### config.mk
export PLATFORM = asap7
export DESIGN_NAME = uart_rx_oversampled
export DESIGN_NICKNAME = d
export VERILOG_FILES = /design/src/rtl/uart_rx_oversampled.sv
export SDC_FILE = /design/constraint.sdc
export NUM_CORES = 1
export LEC_CHECK = 0
export BUFFER_PORTS_ARGS = -buffer_cell BUFx2_ASAP7_75t_R
export CELL_PAD_IN_SITES_DETAIL_PLACEMENT = 1
export CELL_PAD_IN_SITES_GLOBAL_PLACEMENT = 1
export CORE_MARGIN = 1.2
export CORE_UTILIZATION = 52
export CORNER = BC
export DETAILED_ROUTE_END_ITERATION = 6
export PLACE_DENSITY = 0.95
export SKIP_CTS_REPAIR_TIMING = 1
export SYNTH_ARGS = -nofsm -noshare
export SYNTH_HDL_FRONTEND = slang
export SYNTH_SLANG_ARGS = --single-unit
### constraint.sdc
# times in ps, capacitances in fF
create_clock -name fast_clock -period 450 [get_ports fast_clock]
set_input_delay 22.5 -clock fast_clock [delete_from_list [all_inputs] [get_ports fast_clock]]
set_output_delay 22.5 -clock fast_clock [all_outputs]
set_load 2 [all_outputs]
### src/rtl/uart_rx_oversampled.sv
// uart_rx_oversampled: oversampling UART receiver with its own prescaler; it resyncs on every start edge
// and samples each bit at mid-bit, then reports a good byte or a framing error.
module uart_rx_oversampled #(
    parameter int DIVISOR    = 4,
    parameter int OVERSAMPLE = 16,
    parameter int DATA_BITS  = 8
) (
    input  logic                 fast_clock,
    input  logic                 rst,
    input  logic                 rx_serial,
    output logic [DATA_BITS-1:0] rx_data,
    output logic                 rx_valid,
    output logic                 frame_error,
    output logic                 busy
);
    localparam int PW = $clog2(DIVISOR);
    localparam int OW = $clog2(OVERSAMPLE);
    localparam int BW = DATA_BITS > 1 ? $clog2(DATA_BITS) : 1;
    localparam logic [PW-1:0] PRE_LAST = PW'(DIVISOR - 1);
    localparam logic [OW-1:0] HALF = OW'(OVERSAMPLE / 2 - 1);
    localparam logic [OW-1:0] LAST = OW'(OVERSAMPLE - 1);
    localparam logic [BW-1:0] BIT_LAST = BW'(DATA_BITS - 1);

    typedef enum logic [2:0] {IDLE, START, DATA, STOP, WAIT_IDLE} state_t;

    state_t               state, state_n;
    logic                 rx_m, rx_s, tick, valid_n, ferr_n;
    logic [PW-1:0]        pre, pre_n;
    logic [OW-1:0]        phase, phase_n;
    logic [BW-1:0]        bit_cnt, bit_n;
    logic [DATA_BITS-1:0] shift, shift_n, data_n;

    assign tick = pre == PRE_LAST;
    assign busy = state != IDLE;

    always_ff @(posedge fast_clock or posedge rst) begin
        if (rst) begin
            rx_m        <= 1'b1;
            rx_s        <= 1'b1;
            state       <= IDLE;
            pre         <= '0;
            phase       <= '0;
            bit_cnt     <= '0;
            shift       <= '0;
            rx_data     <= '0;
            rx_valid    <= 1'b0;
            frame_error <= 1'b0;
        end else begin
            rx_m        <= rx_serial;
            rx_s        <= rx_m;
            state       <= state_n;
            pre         <= pre_n;
            phase       <= phase_n;
            bit_cnt     <= bit_n;
            shift       <= shift_n;
            rx_data     <= data_n;
            rx_valid    <= valid_n;
            frame_error <= ferr_n;
        end
    end

    always_comb begin
        state_n = state;
        pre_n   = tick ? '0 : pre + 1'b1;
        phase_n = phase;
        bit_n   = bit_cnt;
        shift_n = shift;
        data_n  = rx_data;
        valid_n = 1'b0;
        ferr_n  = 1'b0;
        unique case (state)
            IDLE: if (!rx_s) begin
                // restart the prescaler so tick phase is locked to the start edge
                state_n = START;
                pre_n   = '0;
                phase_n = '0;
                bit_n   = '0;
            end
            START: if (tick) begin
                if (phase == HALF) begin
                    state_n = rx_s ? IDLE : DATA;
                    phase_n = '0;
                end else phase_n = phase + 1'b1;
            end
            DATA: if (tick) begin
                if (phase == LAST) begin
                    shift_n = DATA_BITS'({rx_s, shift} >> 1);
                    phase_n = '0;
                    bit_n   = bit_cnt + 1'b1;
                    if (bit_cnt == BIT_LAST) state_n = STOP;
                end else phase_n = phase + 1'b1;
            end
            STOP: if (tick) begin
                if (phase == LAST) begin
                    state_n = rx_s ? IDLE : WAIT_IDLE;
                    data_n  = rx_s ? shift : rx_data;
                    valid_n = rx_s;
                    ferr_n  = !rx_s;
                end else phase_n = phase + 1'b1;
            end
            WAIT_IDLE: if (rx_s) state_n = IDLE;
            default: state_n = IDLE;
        endcase
    end
endmodule

### asap7_excerpts/config.mk
# From asap7/config.mk (excerpt)
# The design's config.mk overrides what is set with ?=.
export DONT_USE_CELLS          = *x1p*_ASAP7* *xp*_ASAP7*
export DONT_USE_CELLS          += SDF* ICG*
export IO_PLACER_H             ?= M4
export IO_PLACER_V             ?= M5
export PLACE_DENSITY ?= 0.60
export MIN_ROUTING_LAYER       ?= M2
export MIN_CLK_ROUTING_LAYER   ?= M4
export MAX_ROUTING_LAYER       ?= M7
### asap7_excerpts/tech.lef
# From asap7/lef/asap7_tech_1x_201209.lef (excerpt)
LAYER M1
  TYPE ROUTING ;
  DIRECTION VERTICAL ;
  PITCH 0.036 ;
  WIDTH 0.018 ;
END M1
LAYER M2
  TYPE ROUTING ;
  DIRECTION HORIZONTAL ;
  WIDTH 0.018 ;
  PITCH 0.045 0.036 ;
END M2
LAYER M3
  TYPE ROUTING ;
  DIRECTION VERTICAL ;
  PITCH 0.036 ;
  WIDTH 0.018 ;
END M3
LAYER M4
  TYPE ROUTING ;
  DIRECTION HORIZONTAL ;
  PITCH 0.048 ;
  WIDTH 0.024 ;
END M4
LAYER M5
  TYPE ROUTING ;
  DIRECTION VERTICAL ;
  PITCH 0.048 ;
  WIDTH 0.024 ;
END M5
LAYER M6
  TYPE ROUTING ;
  DIRECTION HORIZONTAL ;
  PITCH 0.064 ;
  WIDTH 0.032 ;
END M6
LAYER M7
  TYPE ROUTING ;
  DIRECTION VERTICAL ;
  PITCH 0.064 ;
  WIDTH 0.032 ;
  TYPE ROUTING ;
  DIRECTION VERTICAL ;
END M7
# From asap7/lef/asap7sc7p5t_28_R_1x_220121a.lef (excerpt)
SITE asap7sc7p5t
  CLASS CORE ;
  SIZE 0.054 BY 0.270 ;
END asap7sc7p5t
### asap7_excerpts/setRC.tcl
# From asap7/setRC.tcl (excerpt)
# Resistance in kohm and capacitance in fF, per um of wire. Final timing uses extracted values instead.
set_layer_rc -layer M2 -resistance 4.62311E-02 -capacitance 1.84542E-01
set_layer_rc -layer M3 -resistance 3.63251E-02 -capacitance 1.53955E-01
set_layer_rc -layer M4 -resistance 2.03083E-02 -capacitance 1.89434E-01
set_layer_rc -layer M5 -resistance 1.93005E-02 -capacitance 1.71593E-01
set_layer_rc -layer M6 -resistance 1.18619E-02 -capacitance 1.76146E-01
set_layer_rc -layer M7 -resistance 1.25311E-02 -capacitance 1.47030E-01
set_wire_rc -signal -resistance 3.23151E-02 -capacitance 1.73323E-01
set_wire_rc -clock -resistance 5.13971E-02 -capacitance 1.44549E-01
### asap7_excerpts/cells.lib
/* Excerpt of the cell library that the flow read, with its values unchanged. It holds, for a
   selection of cell families, the type with the most instances after synthesis (run 1). It also
   covers part of the worst setup path after synthesis (run 1). Delay tables are given for some arcs
   of that path, cut to the rows and columns near its slews and loads. Of an arc's conditions, only
   those that set its delay on the path are kept. Further tables are examples, with their first few
   index points only. All files have the units and conditions of the first. Other cells, attributes
   and tables are omitted. */
/* asap7/lib/NLDM/asap7sc7p5t_AO_RVT_FF_nldm_211120.lib.gz */
library (asap7sc7p5t_AO_RVT_FF_nldm_211120) {
  delay_model : table_lookup;
  capacitive_load_unit (1,ff);
  leakage_power_unit : "1pW";
  time_unit : "1ps";
  voltage_unit : "1V";
  nom_temperature : 0;
  nom_voltage : 0.77;
  operating_conditions (PVT_0P77V_0C) {
    process : 1;
    temperature : 0;
    voltage : 0.77;
  }
  power_lut_template (power_template_7x7_x1) {
    variable_1 : input_transition_time;
    variable_2 : total_output_net_capacitance;
  }
  cell (AOI21x1_ASAP7_75t_R) {
    area : 0.11664;
    leakage_power () {
      value : 80.7926;
    }
    pin (Y) {
      direction : output;
      function : "(!A1 * !B) + (!A2 * !B)";
      max_capacitance : 23.04;
      internal_power () {
        related_pin : "B";
        when : "(!A1 * !A2)";
        rise_power (power_template_7x7_x1) {
          index_1 ("5, 10, 20");
          index_2 ("0.36, 0.72, 1.44");
          values ( \
            "0.3248, 0.329582, 0.334552", \
            "0.319334, 0.321987, 0.326667", \
            "0.323579, 0.324528, 0.326231" \
          );
        }
      }
    }
    pin (A1) {
      direction : input;
      capacitance : 1.23979;
    }
    pin (A2) {
      direction : input;
      capacitance : 1.08977;
    }
    pin (B) {
      direction : input;
      capacitance : 1.24162;
    }
  }
}
/* asap7/lib/NLDM/asap7sc7p5t_INVBUF_RVT_FF_nldm_220122.lib.gz */
library (asap7sc7p5t_INVBUF_RVT_FF_nldm_211120) {
  lu_table_template (delay_template_7x7_x1) {
    variable_1 : input_net_transition;
    variable_2 : total_output_net_capacitance;
  }
  cell (BUFx6f_ASAP7_75t_R) {
    area : 0.1458;
    pin (Y) {
      direction : output;
      function : "A";
      max_capacitance : 184.32;
      timing () {
        related_pin : "A";
        timing_sense : positive_unate;
        timing_type : combinational;
        cell_fall (delay_template_7x7_x1) {
          index_1 ("5, 10, 20, 40");
          index_2 ("2.88, 5.76");
          values ( \
            "11.6621, 13.293", \
            "13.3651, 14.9841", \
            "16.4406, 18.0847", \
            "20.8547, 22.59" \
          );
        }
      }
    }
    pin (A) {
      direction : input;
      capacitance : 1.33316;
    }
  }
  cell (INVx1_ASAP7_75t_R) {
    area : 0.04374;
    leakage_power () {
      value : 32.6162;
    }
    pin (Y) {
      direction : output;
      function : "!A";
      max_capacitance : 46.08;
    }
    pin (A) {
      direction : input;
      capacitance : 0.683716;
    }
  }
}
/* asap7/lib/NLDM/asap7sc7p5t_OA_RVT_FF_nldm_211120.lib.gz */
library (asap7sc7p5t_OA_RVT_FF_nldm_211120) {
  lu_table_template (delay_template_7x7_x1) {
    variable_1 : input_net_transition;
    variable_2 : total_output_net_capacitance;
  }
  cell (OA21x2_ASAP7_75t_R) {
    area : 0.10206;
    leakage_power () {
      value : 118.393;
    }
    pin (Y) {
      direction : output;
      function : "(A1 * B) + (A2 * B)";
      max_capacitance : 92.16;
      timing () {
        related_pin : "B";
        timing_sense : positive_unate;
        timing_type : combinational;
        when : "(A1 * !A2)";
        cell_rise (delay_template_7x7_x1) {
          index_1 ("10, 20");
          index_2 ("1.44, 2.88, 5.76");
          values ( \
            "17.1387, 19.688, 24.067", \
            "18.9316, 21.4773, 25.8598" \
          );
        }
      }
    }
    pin (A1) {
      direction : input;
      capacitance : 0.618357;
    }
    pin (A2) {
      direction : input;
      capacitance : 0.64849;
    }
    pin (B) {
      direction : input;
      capacitance : 0.636321;
    }
  }
}
/* asap7/lib/NLDM/asap7sc7p5t_SIMPLE_RVT_FF_nldm_211120.lib.gz */
library (asap7sc7p5t_SIMPLE_RVT_FF_nldm_250407) {
  lu_table_template (delay_template_7x7) {
    variable_1 : input_net_transition;
    variable_2 : total_output_net_capacitance;
  }
  cell (AND2x2_ASAP7_75t_R) {
    area : 0.08748;
    cell_leakage_power : 91.3895;
    leakage_power () {
      value : 91.3895;
    }
    pin (Y) {
      direction : output;
      function : "(A * B)";
      max_capacitance : 92.16;
    }
    pin (A) {
      direction : input;
      capacitance : 0.565527;
    }
    pin (B) {
      direction : input;
      capacitance : 0.577011;
    }
  }
  cell (NAND2x2_ASAP7_75t_R) {
    area : 0.1458;
    pin (Y) {
      direction : output;
      function : "(!A) + (!B)";
      max_capacitance : 92.16;
      timing () {
        related_pin : "B";
        timing_sense : negative_unate;
        timing_type : combinational;
        cell_fall (delay_template_7x7) {
          index_1 ("5, 10, 20");
          index_2 ("2.88, 5.76");
          values ( \
            "6.74077, 9.7204", \
            "8.18775, 11.2237", \
            "10.1078, 13.9841" \
          );
        }
      }
    }
    pin (A) {
      direction : input;
      capacitance : 2.09909;
    }
    pin (B) {
      direction : input;
      capacitance : 2.22176;
    }
  }
  cell (NOR2x1_ASAP7_75t_R) {
    area : 0.08748;
    pin (Y) {
      direction : output;
      function : "(!A * !B)";
      max_capacitance : 46.08;
      timing () {
        related_pin : "B";
        timing_sense : negative_unate;
        timing_type : combinational;
        cell_rise (delay_template_7x7) {
          index_1 ("20, 40, 80");
          index_2 ("1.44, 2.88");
          values ( \
            "11.9025, 16.3684", \
            "15.1058, 20.9371", \
            "19.3293, 27.0275" \
          );
        }
      }
    }
    pin (A) {
      direction : input;
      capacitance : 1.08944;
    }
    pin (B) {
      direction : input;
      capacitance : 1.10419;
    }
  }
  cell (OR4x1_ASAP7_75t_R) {
    area : 0.10206;
    pin (Y) {
      direction : output;
      function : "(A) + (B) + (C) + (D)";
      max_capacitance : 46.08;
      timing () {
        related_pin : "C";
        timing_sense : positive_unate;
        timing_type : combinational;
        cell_fall (delay_template_7x7) {
          index_1 ("5, 10, 20");
          index_2 ("2.88, 5.76");
          values ( \
            "32.5978, 40.5182", \
            "33.4832, 41.4054", \
            "35.2469, 43.1719" \
          );
        }
      }
    }
    pin (A) {
      direction : input;
      capacitance : 0.65693;
    }
    pin (B) {
      direction : input;
      capacitance : 0.613645;
    }
    pin (C) {
      direction : input;
      capacitance : 0.612334;
    }
    pin (D) {
      direction : input;
      capacitance : 0.630443;
    }
  }
}
/* asap7/lib/NLDM/asap7sc7p5t_SEQ_RVT_FF_nldm_220123.lib */
library (asap7sc7p5t_SEQ_RVT_FF_nldm_220123) {
  lu_table_template (delay_template_7x7) {
    variable_1 : input_net_transition;
    variable_2 : total_output_net_capacitance;
  }
  power_lut_template (passive_power_template_7x1) {
    variable_1 : input_transition_time;
  }
  cell (DFFASRHQNx1_ASAP7_75t_R) {
    area : 0.37908;
    leakage_power () {
      value : 190.671;
    }
    pin (QN) {
      direction : output;
      function : "IQN";
      max_capacitance : 46.08;
      timing () {
        related_pin : "CLK";
        timing_sense : non_unate;
        timing_type : rising_edge;
        cell_fall (delay_template_7x7) {
          index_1 ("5, 10");
          index_2 ("0.72, 1.44");
          values ( \
            "36.5224, 40.4407", \
            "38.0546, 41.9779" \
          );
        }
      }
    }
    pin (CLK) {
      direction : input;
      capacitance : 0.503152;
      internal_power () {
        when : "(!D * !RESETN * !SETN * !QN)";
        rise_power (passive_power_template_7x1) {
          index_1 ("5, 10");
          values ( \
            "0.3345, 0.32966" \
          );
        }
      }
    }
    pin (D) {
      direction : input;
      capacitance : 0.623429;
    }
    pin (RESETN) {
      direction : input;
      capacitance : 0.802909;
    }
    pin (SETN) {
      direction : input;
      capacitance : 1.16446;
    }
    ff (IQN,IQNN) {
      clear : "!SETN";
      clocked_on : "CLK";
      next_state : "!D";
      preset : "!RESETN";
    }
  }
}
Word level (Yosys, flattened, before mapping) --
Cells that the tools add are included.
Operators by class: add/sub/neg operators 3, multiply operators 0, div/mod/pow operators 0, $lt $le $gt $ge 0, equality and inequality tests 18, shift operators 0, muxes and demuxes 33, bitwise operators 0, reduce and logical (&&, ||, !) cells 10
Operators with widths (count):
- $mux 3 | 13
- $mux 4 | 7
- $ne 2x2->1 const B | 10
- $pmux 4 s4 | 1
- $pmux 3 s5 | 1
- $reduce_and 9->1 | 1
- $mux 2 | 4
- $reduce_and 4->1 | 2
- $eq 3x2->1 const B | 2
- $eq 3x3->1 const B | 2
- $mux 1 | 6
- $pmux 3 s2 | 1
- $reduce_and 6->1 | 1
- $add 4x1->4 const B | 1
- $eq 4x3->1 const B | 1
- $eq 4x4->1 const B | 1
- $reduce_bool 4->1 | 1
- $add 3x1->3 const B | 1
- $eq 3x1->1 const B | 1
- $logic_not 3->1 | 1
- $reduce_and 3->1 | 1
- $reduce_bool 3->1 | 1
- $add 2x1->2 const B | 1
- $eq 2x2->1 const B | 1
- 2 further kinds | 2
Word-level totals: register bits 32, bits in latches 0, bits in writable memories 0, bits in read-only memories 0, input bits 3, output and inout bits 11, memories kept 0

Depth between registers and ports, before layout --
Gate-level depths: netlist (run 1).
depth after elaboration 5, gate-level depth with buffers 8, gate-level depth less buffers 5

Worst setup path after synthesis (run 1) --
Ideal clock, no wire load.
path type register -> register, start point register phase[1], end point register shift[7], setup time 14.6 ps, arrival 170.5 ps, setup slack 264.8 ps, cell stages (with the launch flop) 9, buffers on the path 3, cells stage by stage DFFASRHQNx1 -> BUFx6f -> OR4x1 -> NOR2x1 -> BUFx6f -> NAND2x2 -> BUFx12f -> NAND2x1 -> OA21x2
On the way: word-level cells in the longest chain between the ends 2
RTL lines:
- start: declaration | RTL line 29 | logic [OW-1:0] phase, phase_n;
- start signal: assignment | RTL line 53 | phase <= phase_n;
- $eq 4x4->1 | RTL line 86 | if (phase == LAST) begin
- $reduce_and 3->1 (no source line)
- end signal: assignment | RTL line 55 | shift <= shift_n;
- end: declaration | RTL line 31 | logic [DATA_BITS-1:0] shift, shift_n, data_n;
No other way between the ends. A chain may end at the register's enable or synchronous reset.

Worst setup path after layout (run 1) --
start point register phase[1], end point register bit_cnt[2]
On the way: word-level cells in the longest chain between the ends 3
RTL lines:
- $eq 4x4->1 | RTL line 86
- $ne 2x2->1 (no source line)
- $reduce_and 4->1 (no source line)
- end signal: assignment | RTL line 54 | bit_cnt <= bit_n;
- end: declaration | RTL line 30 | logic [BW-1:0] bit_cnt, bit_n;
No other way between the ends.

Use of the excerpt's cells after synthesis (run 1) --
Instances and area:
- DFFASRHQNx1 | count 32, area of all instances 12.131 µm²
- INVx1 | count 23, area of all instances 1.006 µm²
- AOI21x1 | count 16, area of all instances 1.866 µm²
- AND2x2 | count 16, area of all instances 1.400 µm²
- OA21x2 | count 6, area of all instances 0.612 µm²
- OR4x1 | count 4, area of all instances 0.408 µm²
- BUFx6f | count 3, area of all instances 0.437 µm²
- NOR2x1 | count 2, area of all instances 0.175 µm²
- NAND2x2 | count 1, area of all instances 0.146 µm²
- other types (21) | count 60, area of all instances 5.978 µm²
- all cells | count 163, area of all instances 24.159 µm²

Worst setup path after synthesis (run 1), arc by arc --
Ideal clock, no wire load.
Launch: path type register -> register, clock arrival at the launching flip-flop 0.0 ps
Arc by arc:
- DFFASRHQNx1 | arc CLK to QN, edges rise to fall, slew at the input 0.0 ps, fanout 1, output load 1.33 fF, arc delay 38.3 ps, arrival at the output 38.3 ps
- BUFx6f | arc A to Y, edges fall to fall, slew at the input 18.3 ps, fanout 7, output load 5.24 fF, arc delay 17.3 ps, arrival at the output 55.6 ps
- OR4x1 | arc C to Y, edges fall to fall, slew at the input 8.2 ps, fanout 4, output load 2.89 fF, arc delay 33.2 ps, arrival at the output 88.8 ps
- NOR2x1 | arc B to Y, edges fall to rise, slew at the input 20.9 ps, fanout 2, output load 1.87 fF, arc delay 13.4 ps, arrival at the output 102.2 ps
- BUFx6f | arc A to Y, edges rise to rise, slew at the input 17.5 ps, fanout 10, output load 7.94 fF, arc delay 17.5 ps, arrival at the output 119.6 ps
- NAND2x2 | arc B to Y, edges rise to fall, slew at the input 11.5 ps, fanout 4, output load 4.89 fF, arc delay 10.7 ps, arrival at the output 130.3 ps
- BUFx12f | arc A to Y, edges fall to fall, slew at the input 15.2 ps, fanout 10, output load 9.82 fF, arc delay 16.7 ps, arrival at the output 147.0 ps
- NAND2x1 | arc B to Y, edges fall to rise, slew at the input 8.7 ps, fanout 1, output load 0.64 fF, arc delay 7.1 ps, arrival at the output 154.1 ps
- OA21x2 | arc B to Y, edges rise to rise, slew at the input 13.8 ps, fanout 1, output load 0.62 fF, arc delay 16.4 ps, arrival at the output 170.5 ps
At the end point: arrival 170.5 ps, data required time 435.4 ps, setup slack 264.8 ps

==> flow_summary_export.csv, run 1 <==
group,metric,value,unit
worst_setup_path,reg2reg_slack,232,ps
floorplanning,core,43.7,sq um
sta,slew_violations,0,
min_path,hp-class,"in2reg",
worst_setup_path,path_class,"reg2reg",
floorplanning,start_util,0.552,
cts,clock_sinks,32,
worst_setup_path,cp_cell_sequence,"OR4x1, NOR2x1, NAND2x2, AO22x1, OA21x2",
floorplanning,dieArea,84.9,sq um
min_path,hold_start,"rx_serial",
floorplanning,rows,24,
place,gpl.final_weighted_congestion,0.499,
power,power_leakage,12.5,nW
power,ir_drop,2.42,mV
global_route,grt_pass1_wl,685,microns
logic_synthesis,ys_warn_count,1,
logic_synthesis,ys_seq_area_frac,0.502,
route,avgRoutedWirePerCell,1.55,microns
global_route,grt_pass1_vias,1503,
sta,final.setup.tns,0,ps
worst_setup_path,critPathRequiredTime,484,ps
run_status,status,"completed",
cells_and_area,area_growth,14.1,%
worst_setup_path,crit_path_max_incr_delay,61,ps
worst_setup_path,crit_slowest_cell,"DFFASRHQNx1",
place,io_buffers,13,
power,p_comb_frac,0.394,
route,viasPerCell,5.84,
power,p_switching,121,uW
sta,hold_viol,0,
power,clkPwrFrac,0.237,
power,seqPwrFrac,0.369,
cts,worstSkewPairLatency,38,ps
logic_synthesis,synth_cell_types,30,
cells_and_area,n_antenna_cell,0,
floorplanning,num_io_pins,14,
global_route,grt_max_degree,33,
cts,htreeDepth,2,
global_route,gr-total-overflow,0,
sta,grt_setup_unrepaired,"no",
sta,finalCritPeriodShare,0.484,
cts,clk_path_buf_depth,2,
floorplanning,die_h,9.22,microns
place,post-dp-hpwl,306,microns
sta,tightest_slew,194,ps
route,num_vias,1490,
worst_setup_path,r2r_cells,5,
sta,slew_headroom,0.393,
cells_and_area,n_fill_cell,326,
min_path,hold_end,"rx_m",
power,swShare,0.408,
worst_setup_path,worstPathArrival,252,ps
route,dr.first_iter.drc_count,20,
sta,setup_violations,0,
worst_setup_path,start_kind,"register",
cts,clkTransAtPathRegs,22,ps
route,drc,0,
cts,root_buffer,"BUFx2",
power,powerDensity,10700,nW/um^2
logic_synthesis,ys_seq_elements,32,
sta,fmax,4.59,GHz
cells_and_area,final_cell_area,27.6,sq um
worst_setup_path,critPathMaxFanout,13,
floorplanning,die_width,9.22,microns
global_route,grt.total_usage,0.0624,
worst_setup_path,reg2reg_from,"phase[1]",
sta,finClkSkew,2.99,ps
worst_setup_path,crit_buf_inv,0,
worst_setup_path,cp-end-kind,"register",
power,p_int,175,uW
logic_synthesis,syn_area,24.2,sq um
place,dpl_cell_area,26.7,sq um
sta,final.min_clock_period,218,ps
route,drt_wl_total,394,microns
cts,cts_tree,"built",
logic_synthesis,synthCells,163,
run,max-cap-violations,0,
cts,cts_buffers,5,
worst_setup_path,critPathTopFamily,"simple AND/OR/NAND/NOR gates",
worst_setup_path,reg2reg_to,"bit_cnt[2]",
cells_and_area,drive_gt1_frac,0.261,
route,antenna_left,0,
route,first_pass_iters,3,
min_path,whs_path_depth,3,
cells_and_area,layout.nets,209,
logic_synthesis,syn_area_per_cell,0.148,sq um
-- cells by family (layout without fill, tap and decap cells) --
| family | after synthesis | count (layout) | synth area share |
|---|---|---|---|
| AO/OA/AOI/OAI | 40 | 40 | 0.185 |
| XOR/XNOR | 1 | 1 | 0.00664 |
| buffers and inverters | 35 | 48 | 0.0960 |
| flip-flops | 32 | 32 | 0.502 |
| other | 1 | 32 | 0.00181 |
| AND/OR/NAND/NOR | 54 | 54 | 0.208 |
-- metal layers --
metal  global-route usage  vias to the layer above  wire length, microns
M1                      -                      591                     -
M2                  0.129                      815                   141
M3                  0.128                       72                   210
M4                 0.0274                       12                    34
M5                 0.0187                        0                     7
M6                      0                        0                     0
M7                      0                        -                     0
-- worst register-to-register path: cells and delay by family, from the launching register on --
kind | cells | stage delay [ps]
AO/OA/AOI/OAI | 2 | 45
flip-flops | 1 | 61
AND/OR/NAND/NOR | 3 | 109
-- final cells by class --
cell class                 count  area [sq um]  area share
clock buffer                   7         0.671      0.0243
clock inverter                 1        0.0729     0.00264
inverter                      25          1.14      0.0412
multi-input combinational     95          9.67       0.351
sequential                    32          12.1       0.440
tap                           48          1.40      0.0508
tie                           32          1.40      0.0508
timing repair buffer          15          1.09      0.0397
-- how the worst max path moves through the flow --
stage             start         end  cells past startpoint
5_1_grt        phase[1]  bit_cnt[2]                      5
3_3_place_gp   phase[0]  bit_cnt[2]                      5
3_5_place_dp   phase[0]  bit_cnt[2]                      5
2_1_floorplan  phase[1]    shift[7]                      8
6_report       phase[1]  bit_cnt[2]                      5
4_1_cts        phase[1]  bit_cnt[2]                      5
-- state kept, by name, indices dropped and copies added, names as in the netlist --
name / cells
bit_cnt: 3
frame_error: 1
phase: 4
pre: 2
rx_data: 8
rx_m: 1
rx_s: 1
rx_valid: 1
shift: 8
state: 3
-- per-stage QoR --
stage / std cells / setup WS, ps / hold slack [ps] / power, mW / util
CTS: 253 / 234 / -19.6 / 0.296 / 0.627
floorplan: 194 / 265 / 12.5 / 0.227 / -
detailed placement: 245 / 236 / 23.6 / 0.227 / 0.610
global route: 255 / 227 / 2.73 / 0.308 / 0.630
global placement: 245 / 240 / 23.7 / 0.223 / 0.610
finish: 255 / 232 / 5.38 / 0.296 / 0.630
-- cells in the mapped netlist, drive strengths merged --
cell       number  area share
DFFASRHQN      32        0.50
TIEHI           1      0.0018
AO221           1      0.0060
AO22            1      0.0054
BUF            10       0.049
AO21            7       0.025
OA211           2      0.0097
OR2             2      0.0072
AO32            2      0.0097
AOI21          16       0.077
NOR2            2      0.0072
AND4            2      0.0084
AOI211          1      0.0072
NOR3            2       0.013
INV            25       0.047
OR3             5       0.018
AND3           16       0.059
OR4             4       0.017
AND2           16       0.058
XOR2            1      0.0066
OA21            6       0.025
OAI21           4       0.019
NAND2           5       0.021
-- placed cells by master, fill, tap and decap left out, drive strengths merged, types with 2 or more instances in the layout --
master     synthesis  routed
DFFASRHQN         32      32
TIEHI              1      32
INV               25      26
BUF               10      22
AOI21             16      16
AND2              16      16
AND3              16      16
AO21               7       7
OA21               6       6
OR3                5       5
NAND2              5       5
OR4                4       4
OAI21              4       4
OR2                2       2
NOR2               2       2
OA211              2       2
AND4               2       2
AO32               2       2
NOR3               2       2
-- power groups by stage --
stage	combinational [mW]	clock [mW]	sequential [mW]
finish	0.117	0.0703	0.109
global route	0.122	0.0751	0.110
CTS	0.116	0.0710	0.109
detailed placement	0.115	0	0.112
global placement	0.113	0	0.111
floorplan	0.130	0	0.0969
No activity file was read; power rests on OpenSTA's default activity.
==> inputs of run 2 (changes only) <==
--- a/config.mk
+++ b/config.mk
@@ -9,10 +9,10 @@
 export CELL_PAD_IN_SITES_DETAIL_PLACEMENT = 1
 export CELL_PAD_IN_SITES_GLOBAL_PLACEMENT = 1
 export CORE_MARGIN = 1.2
-export CORE_UTILIZATION = 52
+export CORE_UTILIZATION = 44
 export CORNER = BC
 export DETAILED_ROUTE_END_ITERATION = 6
-export PLACE_DENSITY = 0.95
+export PLACE_DENSITY = 0.87
 export SKIP_CTS_REPAIR_TIMING = 1
 export SYNTH_ARGS = -nofsm -noshare
 export SYNTH_HDL_FRONTEND = slang
==> constraint.sdc (replaced) <==
# times in ps, capacitances in fF
create_clock -name fast_clock -period 200 [get_ports fast_clock]
set_input_delay 10 -clock fast_clock [delete_from_list [all_inputs] [get_ports fast_clock]]
set_output_delay 10 -clock fast_clock [all_outputs]
set_load 2 [all_outputs]
==> run 2 against run 1 <==
Total power increased by 140%. Highest routed layer unchanged. Core utilization fell by 6.7 points. Count of clock-buffer cells in the layout decreased by 1. Critical path type unchanged.
==> flow_summary_export.csv, run 2 (synthesis results as in run 1) <==
group,metric,value,unit
run_status,status,"completed",
sta,tightest_slew,121,ps
floorplanning,dieArea,96.2,sq um
cells_and_area,drive_gt1_frac,0.311,
route,dr.first_iter.drc_count,42,
worst_setup_path,critPathMaxFanout,9,
sta,setup_violations,0,
cts,clkTransAtPathRegs,24,ps
place,io_buffers,13,
global_route,grt.total_usage,0.0563,
floorplanning,core,51.6,sq um
cells_and_area,final_cell_area,29.0,sq um
worst_setup_path,worstPathArrival,218,ps
sta,fmax,5.17,GHz
cts,cts_tree,"built",
global_route,grt_pass1_wl,710,microns
cts,worstSkewPairLatency,38,ps
cells_and_area,reg_top3,"rx_data: 8 flops, shift: 8 flops, phase: 4 flops",
cts,cts_buffers,5,
global_route,grt_max_degree,19,
floorplanning,start_util,0.469,
cts,root_buffer,"BUFx2",
sta,slew_violations,0,
floorplanning,die_h,9.81,microns
cells_and_area,layout_common_cells,"DFFASRHQNx1, TIEHIx1, INVx1",
sta,grt_setup_unrepaired,"no",
cells_and_area,fin_util,0.563,
cells_and_area,n_antenna_cell,0,
cells_and_area,area_growth,20.2,%
power,power_leakage,13.9,nW
cells_and_area,fin_cells,274,
cts,clk_path_buf_depth,2,
place,dpl_cell_area,27.8,sq um
route,drt_wl_total,421,microns
worst_setup_path,critPathTopFamily,"compound AO/OA/AOI/OAI gates",
global_route,grt_pass1_vias,1551,
floorplanning,rows,26,
power,p_switching,287,uW
route,drc,0,
floorplanning,die_width,9.81,microns
place,placedCellCount,261,
route,antenna_left,0,
cells_and_area,layout.nets,224,
worst_setup_path,start_kind,"register",
route,avgRoutedWirePerCell,1.54,microns
sta,finalCritPeriodShare,0.966,
route,viasPerCell,5.91,
place,gpl.final_weighted_congestion,0.517,
route,first_pass_iters,2,
cts,clock_sinks,32,
sta,hold_viol,0,
worst_setup_path,cp_cell_sequence,"AOI211x1, OR3x1, OA211x2, AO21x1, OAI21x1",
power,p_int,422,uW
floorplanning,num_io_pins,14,
power,powerDensity,24400,nW/um^2
worst_setup_path,cp-end-kind,"register",
power,swShare,0.405,
worst_setup_path,crit_buf_inv,0,
power,p_comb_frac,0.454,
worst_setup_path,path_class,"reg2reg",
global_route,gr-total-overflow,0,
worst_setup_path,crit_slowest_cell,"DFFASRHQNx1",
power,ir_drop,5.21,mV
power,seqPwrFrac,0.316,
min_path,hp-class,"in2reg",
run,max-cap-violations,0,
route,wl_m4,23,microns
sta,slew_headroom,0.623,
route,wl_m3,213,microns
cts,htreeDepth,2,
power,clkPwrFrac,0.230,
sta,final.min_clock_period,193,ps
route,m2Wirelength,174,microns
sta,finClkSkew,3.21,ps
place,post-dp-hpwl,321,microns
sta,final.setup.tns,0,ps
route,num_vias,1619,
worst_setup_path,critPathRequiredTime,224,ps
worst_setup_path,crit_path_max_incr_delay,64,ps
==> run 2: cell count changes in the layout (fill, tap and decap cells not counted), sizes merged <==
cell,delta
BUF,+14
INV,+1
==> run 2: final cells by class <==
type / instances / area, sq um
clock buffers: 6 / 0.598
clock inverters: 2 / 0.160
fillers: 382 / 22.5
inverters: 25 / 1.14
multi-input cells: 95 / 9.67
flip-flops and latches: 32 / 12.1
well taps: 52 / 1.52
tie cells: 32 / 1.40
repair buffers: 30 / 2.43
==> run 2: metrics by stage <==
step / power [mW] / hold slack, ps / setup WS [ps]
final: 0.709 / 5.54 / 6.76
after global routing: 0.734 / 4.11 / 0.803
after CTS: 0.701 / -31.9 / 5.46
after floorplan: 0.511 / 0.0282 / 14.8
after global placement: 0.536 / 11.2 / 11.7
after detailed placement: 0.540 / 11.8 / 9.59
==> run 2: metal layers <==
layer	vias up	global-route usage	share of wire
M2	925	0.126	0.41
M4	8	0.0171	0.055
M5	0	0.0199	0.021
M1	621	-	-
M6	0	0	0
M3	65	0.111	0.51
M7	-	0	0
==> run 2: final timing paths <==
check | startpoint | endpoint | slack [ps] | cells past startpoint
hold / removal | rx_serial | rx_m | 6 | 4
min in group asynchronous | rst | phase[0] | 7 | 3
setup / recovery | state[1] | phase[2] | 7 | 5
setup reg to reg | state[1] | phase[2] | 7 | 5
hold reg to reg | rx_m | rx_s | 34 | 1
max in group asynchronous | rst | shift[0] | 131 | 4
==> run 2: power by group through the flow <==
stage	sequential [mW]	combinational [mW]	clock, mW
floorplan	0.218	0.293	0
global placement	0.235	0.301	0
detailed placement	0.237	0.303	0
CTS	0.231	0.304	0.165
global route	0.226	0.337	0.171
finish	0.224	0.322	0.163
==> run 2: worst register-to-register path, stage by stage, from the launching register on <==
cell and delay [ps]:
DFFASRHQNx1 64, AOI211x1 31, OR3x1 26, OA211x2 32, AO21x1 20, OAI21x1 6
